$ cat src/rtl/reg_file_scoreboard.sv
// Scalar/vector register file with a per-register busy scoreboard and dependency stall.
// Optional feature: define RF_WB_BYPASS_EN to forward same-cycle commits to reads and to the hazard check.
module reg_file_scoreboard #(
   parameter int SREG_COUNT = 16,
   parameter int VREG_COUNT = 16,
   parameter int IDX_W      = 6,
   parameter int REG_WIDTH  = 16,
   parameter int VREG_WIDTH = 64
) (
   input  logic                  I_CLOCK,
   input  logic                  I_RESET,
   input  logic                  I_WriteBackEnable,
   input  logic                  I_VWriteBackEnable,
   input  logic [IDX_W-1:0]      I_WriteBackRegIdx,
   input  logic [REG_WIDTH-1:0]  I_WriteBackData,
   input  logic [VREG_WIDTH-1:0] I_VWriteBackData,
   input  logic                  I_IssueValid,
   input  logic [IDX_W-1:0]      I_Src1Idx,
   input  logic [IDX_W-1:0]      I_Src2Idx,
   input  logic                  I_Src1Vec,
   input  logic                  I_Src2Vec,
   input  logic                  I_Src1Used,
   input  logic                  I_Src2Used,
   input  logic                  I_DestValid,
   input  logic                  I_DestVec,
   input  logic [IDX_W-1:0]      I_DestIdx,
   output logic [VREG_WIDTH-1:0] O_Src1Data,
   output logic [VREG_WIDTH-1:0] O_Src2Data,
   output logic                  O_DepStall,
   output logic                  O_IssueAccept
);

   localparam int S_AW = $clog2(SREG_COUNT);
   localparam int V_AW = $clog2(VREG_COUNT);
   localparam logic [IDX_W-1:0] S_LIMIT = IDX_W'(SREG_COUNT);
   localparam logic [IDX_W-1:0] V_LIMIT = IDX_W'(VREG_COUNT);

   logic [REG_WIDTH-1:0]  sreg [SREG_COUNT];
   logic [VREG_WIDTH-1:0] vreg [VREG_COUNT];
   logic [SREG_COUNT-1:0] sbusy;
   logic [VREG_COUNT-1:0] vbusy;

   // Busy view seen by the hazard check this cycle (commit-cleared when bypassing).
   logic [SREG_COUNT-1:0] sbusy_eff;
   logic [VREG_COUNT-1:0] vbusy_eff;

   logic [1:0][IDX_W-1:0]      src_idx;
   logic [1:0]                 src_vec;
   logic [1:0]                 src_used;
   logic [1:0][VREG_WIDTH-1:0] src_data;
   logic [1:0]                 src_hazard;
   logic                       dest_hazard;
   logic                       stall_raw;

   function automatic logic s_in(input logic [IDX_W-1:0] idx);
      return idx < S_LIMIT;
   endfunction

   function automatic logic v_in(input logic [IDX_W-1:0] idx);
      return idx < V_LIMIT;
   endfunction

   function automatic logic [S_AW-1:0] s_ptr(input logic [IDX_W-1:0] idx);
      return idx[S_AW-1:0];
   endfunction

   function automatic logic [V_AW-1:0] v_ptr(input logic [IDX_W-1:0] idx);
      return idx[V_AW-1:0];
   endfunction

   logic s_commit, v_commit;
   assign s_commit = I_WriteBackEnable  & s_in(I_WriteBackRegIdx);
   assign v_commit = I_VWriteBackEnable & v_in(I_WriteBackRegIdx);

   assign src_idx  = {I_Src2Idx, I_Src1Idx};
   assign src_vec  = {I_Src2Vec, I_Src1Vec};
   assign src_used = {I_Src2Used, I_Src1Used};

   always_comb begin
      // NOTE: every always_comb output gets a default first so no path leaves a latch behind.
      sbusy_eff = sbusy;
      vbusy_eff = vbusy;
`ifdef RF_WB_BYPASS_EN
      if (s_commit) sbusy_eff[s_ptr(I_WriteBackRegIdx)] = 1'b0;
      if (v_commit) vbusy_eff[v_ptr(I_WriteBackRegIdx)] = 1'b0;
`endif
   end

   always_comb begin
      for (int i = 0; i < 2; i++) begin
         src_data[i]   = '0;
         src_hazard[i] = 1'b0;
         if (src_vec[i]) begin
            if (v_in(src_idx[i])) begin
               src_data[i]   = vreg[v_ptr(src_idx[i])];
               src_hazard[i] = src_used[i] & vbusy_eff[v_ptr(src_idx[i])];
`ifdef RF_WB_BYPASS_EN
               if (v_commit && I_WriteBackRegIdx == src_idx[i]) src_data[i] = I_VWriteBackData;
`endif
            end
         end else if (s_in(src_idx[i])) begin
            src_data[i]   = {{(VREG_WIDTH-REG_WIDTH){1'b0}}, sreg[s_ptr(src_idx[i])]};
            src_hazard[i] = src_used[i] & sbusy_eff[s_ptr(src_idx[i])];
`ifdef RF_WB_BYPASS_EN
            if (s_commit && I_WriteBackRegIdx == src_idx[i])
               src_data[i] = {{(VREG_WIDTH-REG_WIDTH){1'b0}}, I_WriteBackData};
`endif
         end
      end
   end

   always_comb begin
      dest_hazard = 1'b0;
      if (I_DestValid) begin
         if (I_DestVec) dest_hazard = v_in(I_DestIdx) & vbusy_eff[v_ptr(I_DestIdx)];
         else           dest_hazard = s_in(I_DestIdx) & sbusy_eff[s_ptr(I_DestIdx)];
      end
   end

   assign stall_raw     = |src_hazard | dest_hazard;
   assign O_DepStall    = ~I_RESET & I_IssueValid & stall_raw;
   assign O_IssueAccept = ~I_RESET & I_IssueValid & ~stall_raw;
   assign O_Src1Data    = I_RESET ? '0 : src_data[0];
   assign O_Src2Data    = I_RESET ? '0 : src_data[1];

   always_ff @(posedge I_CLOCK) begin
      if (I_RESET) begin
         // NOTE: the register contents are architecturally zero after reset, so the arrays are cleared too.
         for (int i = 0; i < SREG_COUNT; i++) sreg[i] <= '0;
         for (int i = 0; i < VREG_COUNT; i++) vreg[i] <= '0;
         sbusy <= '0;
         vbusy <= '0;
      end else begin
         if (s_commit) begin
            sreg[s_ptr(I_WriteBackRegIdx)]  <= I_WriteBackData;
            sbusy[s_ptr(I_WriteBackRegIdx)] <= 1'b0;
         end
         if (v_commit) begin
            vreg[v_ptr(I_WriteBackRegIdx)]  <= I_VWriteBackData;
            vbusy[v_ptr(I_WriteBackRegIdx)] <= 1'b0;
         end
         // NOTE: the issue-set comes after the commit-clear; the later non-blocking write wins, so set wins.
         if (O_IssueAccept && I_DestValid) begin
            if (I_DestVec) begin
               if (v_in(I_DestIdx)) vbusy[v_ptr(I_DestIdx)] <= 1'b1;
            end else if (s_in(I_DestIdx)) begin
               sbusy[s_ptr(I_DestIdx)] <= 1'b1;
            end
         end
      end
   end

endmodule

$ cat config.mk
export PLATFORM = asap7
export DESIGN_NAME = reg_file_scoreboard
export DESIGN_NICKNAME = d
export VERILOG_FILES = /design/src/rtl/reg_file_scoreboard.sv
export SDC_FILE = /design/constraint.sdc
export NUM_CORES = 2
export LEC_CHECK = 0
export ABC_AREA = 1
export BUFFER_PORTS_ARGS = -buffer_cell BUFx2_ASAP7_75t_R
export CORE_MARGIN = 2
export CORE_UTILIZATION = 45
export CORNER = TC
export CTS_CLUSTER_SIZE = 12
export DETAILED_ROUTE_END_ITERATION = 8
export GPL_TIMING_DRIVEN = 0
export SYNTH_ARGS = -nofsm -noshare
export SYNTH_HDL_FRONTEND = slang
export SYNTH_SLANG_ARGS = --single-unit
export TNS_END_PERCENT = 20
$ cat constraint.sdc
# times in ps, capacitances in fF
create_clock -name I_CLOCK -period 340 [get_ports I_CLOCK]
set_input_delay 51 -clock I_CLOCK [delete_from_list [all_inputs] [get_ports I_CLOCK]]
set_output_delay 51 -clock I_CLOCK [all_outputs]
set_load 0.5 [all_outputs]
==> out/qor.csv <==
stage,metric,value,unit
cells_and_area,diodes,0,
timing,rsz0062_at_grt,yes,
detailed_routing,route.detailed.drc,0,
clock_tree,cts_max_path_buffers,3,
timing,fin_crit,421,ps
flow_run,cap_violations,0,
setup_path,end_kind,output pin,
synthesis,synth_warnings,1,
clock_tree,clock_sinks,1312,
cells_and_area,nets,9771,
run_status,violations,setup timing,
timing,tightest_slew,217,ps
detailed_routing,via_per_inst,9.88,
cells_and_area,nFillCells,12400,
cells_and_area,syn_to_final_growth,13.3,%
power_and_ir_drop,p_leak,1090,nW
floorplanning,core,0.00233,mm²
power_and_ir_drop,irDropWorstVdd,7520,µV
global_routing,grt_pass1_wl,63600,µm
global_routing,grt_max_degree,16,
synthesis,ys_ff_latch,1312,
clock_tree,root_buffer,BUFx16f,
cells_and_area,drive_above_1_share,22.4,%
clock_tree,cts_tree,built,
detailed_routing,drt-total-wl,49200,µm
synthesis,avgSynthCellArea,0.118,µm²
placement,place_ws,-159,ps
timing,setup_violations,190,
floorplanning,die-area,0.00275,mm²
floorplanning,die_w,52.5,µm
floorplanning,start_util,45.4,%
setup_path,cp-start-kind,flip-flop,
floorplanning,top_level_ports,245,
clock_tree,numCtsBuffers,119,
timing,clock.fmax,2370,MHz
timing,fin_ws,-81.1,ps
setup_path,worst_ep_required_time,289,ps
detailed_routing,avgRoutedWirePerCell,4.87,µm
synthesis,synth-seq-area-share,36.2,%
clock_tree,clk_pin_slew_worst_paths,14,ps
global_routing,grt_overflow_total,0,
power_and_ir_drop,p_per_area,9870,mW/mm²
hold_path,min_path_type,in2reg,
synthesis,syn_area,0.00106,mm²
timing,finalMaxSlewViolations,0,
placement,io_buffers,236,
detailed_routing,dr.first_iter.drc_count,2287,
placement,dp_hpwl,33800,µm
detailed_routing,drt_pass1_iterations,6,
setup_path,crit_fanout,2,
global_routing,grt_pass1_vias,81200,
setup_path,worstPathArrival,370,ps
floorplanning,die_h,52.5,µm
timing,hold_viol,0,
synthesis,syn_inst,8949,
placement,gp_congestion,0.674,
timing,slew_headroom,32.1,%
clock_tree,clock_latency,112,ps
timing,finalCritPeriodShare,124,%
detailed_routing,ant_nets,0,
setup_path,worst-setup-path-type,reg2out,
global_routing,globalRouteTotalUtil,20.2,%
run_status,status,"complete, but fails checks",
synthesis,syn_nets,9064,
detailed_routing,num_vias,99900,
clock_tree,htreeDepth,3,
synthesis,ys_types,33,
floorplanning,rows,178,
timing,fin_skew,9.09,ps
timing,tns,-7008,ps
## Yosys cell counts
master	instances	share of area, %
AND2x2	7	0.058
AND2x4	1	0.014
AND3x1	100	0.83
AND4x1	2	0.019
AO21x1	2808	23
AO22x1	1282	16
AO32x1	26	0.29
AOI211x1	2	0.033
AOI21x1	153	1.7
AOI22x1	9	0.12
BUFx12f	5	0.12
BUFx2	849	5.9
BUFx3	37	0.31
BUFx4f	2	0.022
BUFx6f	8	0.11
DFFHQNx1	1312	36
INVx1	1340	5.5
INVx11	1	0.018
INVx2	4	0.022
INVx4	2	0.017
NAND2x1	196	1.6
NAND2x2	1	0.014
NAND3x1	2	0.030
NAND3x2	1	0.028
NOR2x1	80	0.66
NOR2x2	5	0.069
NOR3x1	1	0.015
OA211x2	23	0.25
OA21x2	422	4.1
OAI21x1	201	2.2
OR2x2	22	0.18
OR3x1	43	0.36
OR4x1	2	0.019
## through the flow
stage	cells	area [µm²]	hold WS, ps	util, %	power (mW)
after global placement	9631	1090	65.9	46.7	6.30
after detailed placement	9631	1090	66.2	46.7	6.31
after floorplan	8949	1060	60.1	-	5.83
after CTS	10100	1190	0.0635	51.3	11.7
final	10100	1200	15.0	51.5	11.8
after global routing	10100	1200	8.10	51.5	11.9
## power by group
group	switching [mW]	internal [mW]
clock network	1.88	3.50
registers	0.0141	4.63
logic	1.06	0.723
total	2.96	8.85
## flip-flops by register name (all words and copies together), names as in the netlist
signal  cells
vreg     1024
sreg      256
sbusy      16
vbusy      16
## metal layers
metal / GRT usage (%) / wire length [µm] / up-vias
M1: - / - / 32500
M2: 40.2 / 14700 / 54400
M3: 39.8 / 22600 / 11100
M4: 10.5 / 8430 / 1827
M5: 8.24 / 3290 / 108
M6: 0.457 / 176 / 19
M7: 0.127 / 33 / -
## cells by family (layout without fill, tap and decap cells)
logic type             count (synthesis)  in the layout  synth area share, %
AO/OA/AOI/OAI                       4926           4926                 47.9
buffers and inverters               2248           2961                 12.0
flip-flops                          1312           1312                 36.2
AND/OR/NAND/NOR                      463            463                 3.92
## path summary, 6_finish.rpt
| check | depth (start not counted) | from | slack (ps) | end |
|---|---|---|---|---|
| min | 4 | I_VWriteBackData[1] | 15 | vreg[11][1] |
| max reg2reg | 13 | vbusy[4] | 16 | vbusy[0] |
| min reg2reg | 2 | sreg[3][4] | 66 | sreg[3][4] |
| max | 8 | vreg[7][15] | -81 | O_Src1Data[15] |
## cells in the final DEF, fill, tap and decap left out, types with 113 or more instances in the layout
| cell | count |
|---|---|
| BUFx2 | 951 |
| OA21x2 | 422 |
| OAI21x1 | 201 |
| INVx1 | 1320 |
| BUFx3 | 243 |
| AO22x1 | 1282 |
| DFFHQNx1 | 1312 |
| AO21x1 | 2777 |
| AOI21x1 | 153 |
| BUFx24 | 113 |
| NAND2x1 | 194 |
## worst max-delay path: stages, from the launching register on
cell and delay (ps):
DFFHQNx1 55, INVx1 14, OA21x2 25, OA21x2 17, OR3x1 26, OA211x2 37
OR2x2 31, AO21x1 32, BUFx3 22
## cell type report
type	instances	area, µm²	area share, %
Clock buffer	123	52.4	4.38
Timing Repair Buffer	586	46.9	3.92
Buffer	901	93.8	7.83
Inverter	1347	59.7	4.99
Sequential cell	1312	383	32.0
Tap cell	446	13.0	1.09
Clock inverter	4	0.787	0.0658
Multi-Input combinational cell	5389	548	45.8
## what timing repair did
action | in CTS | in global routing
hold endpoints to repair | 993 | 0
pin swaps | 70 | 44
cloned | 17 | 0
setup endpoints to repair | 130 | 130
hold buffers | 275 | 0
setup buffers | 54 | 4
gates resized for setup | 872 | 143
No activity file was read; power rests on OpenSTA's default activity.
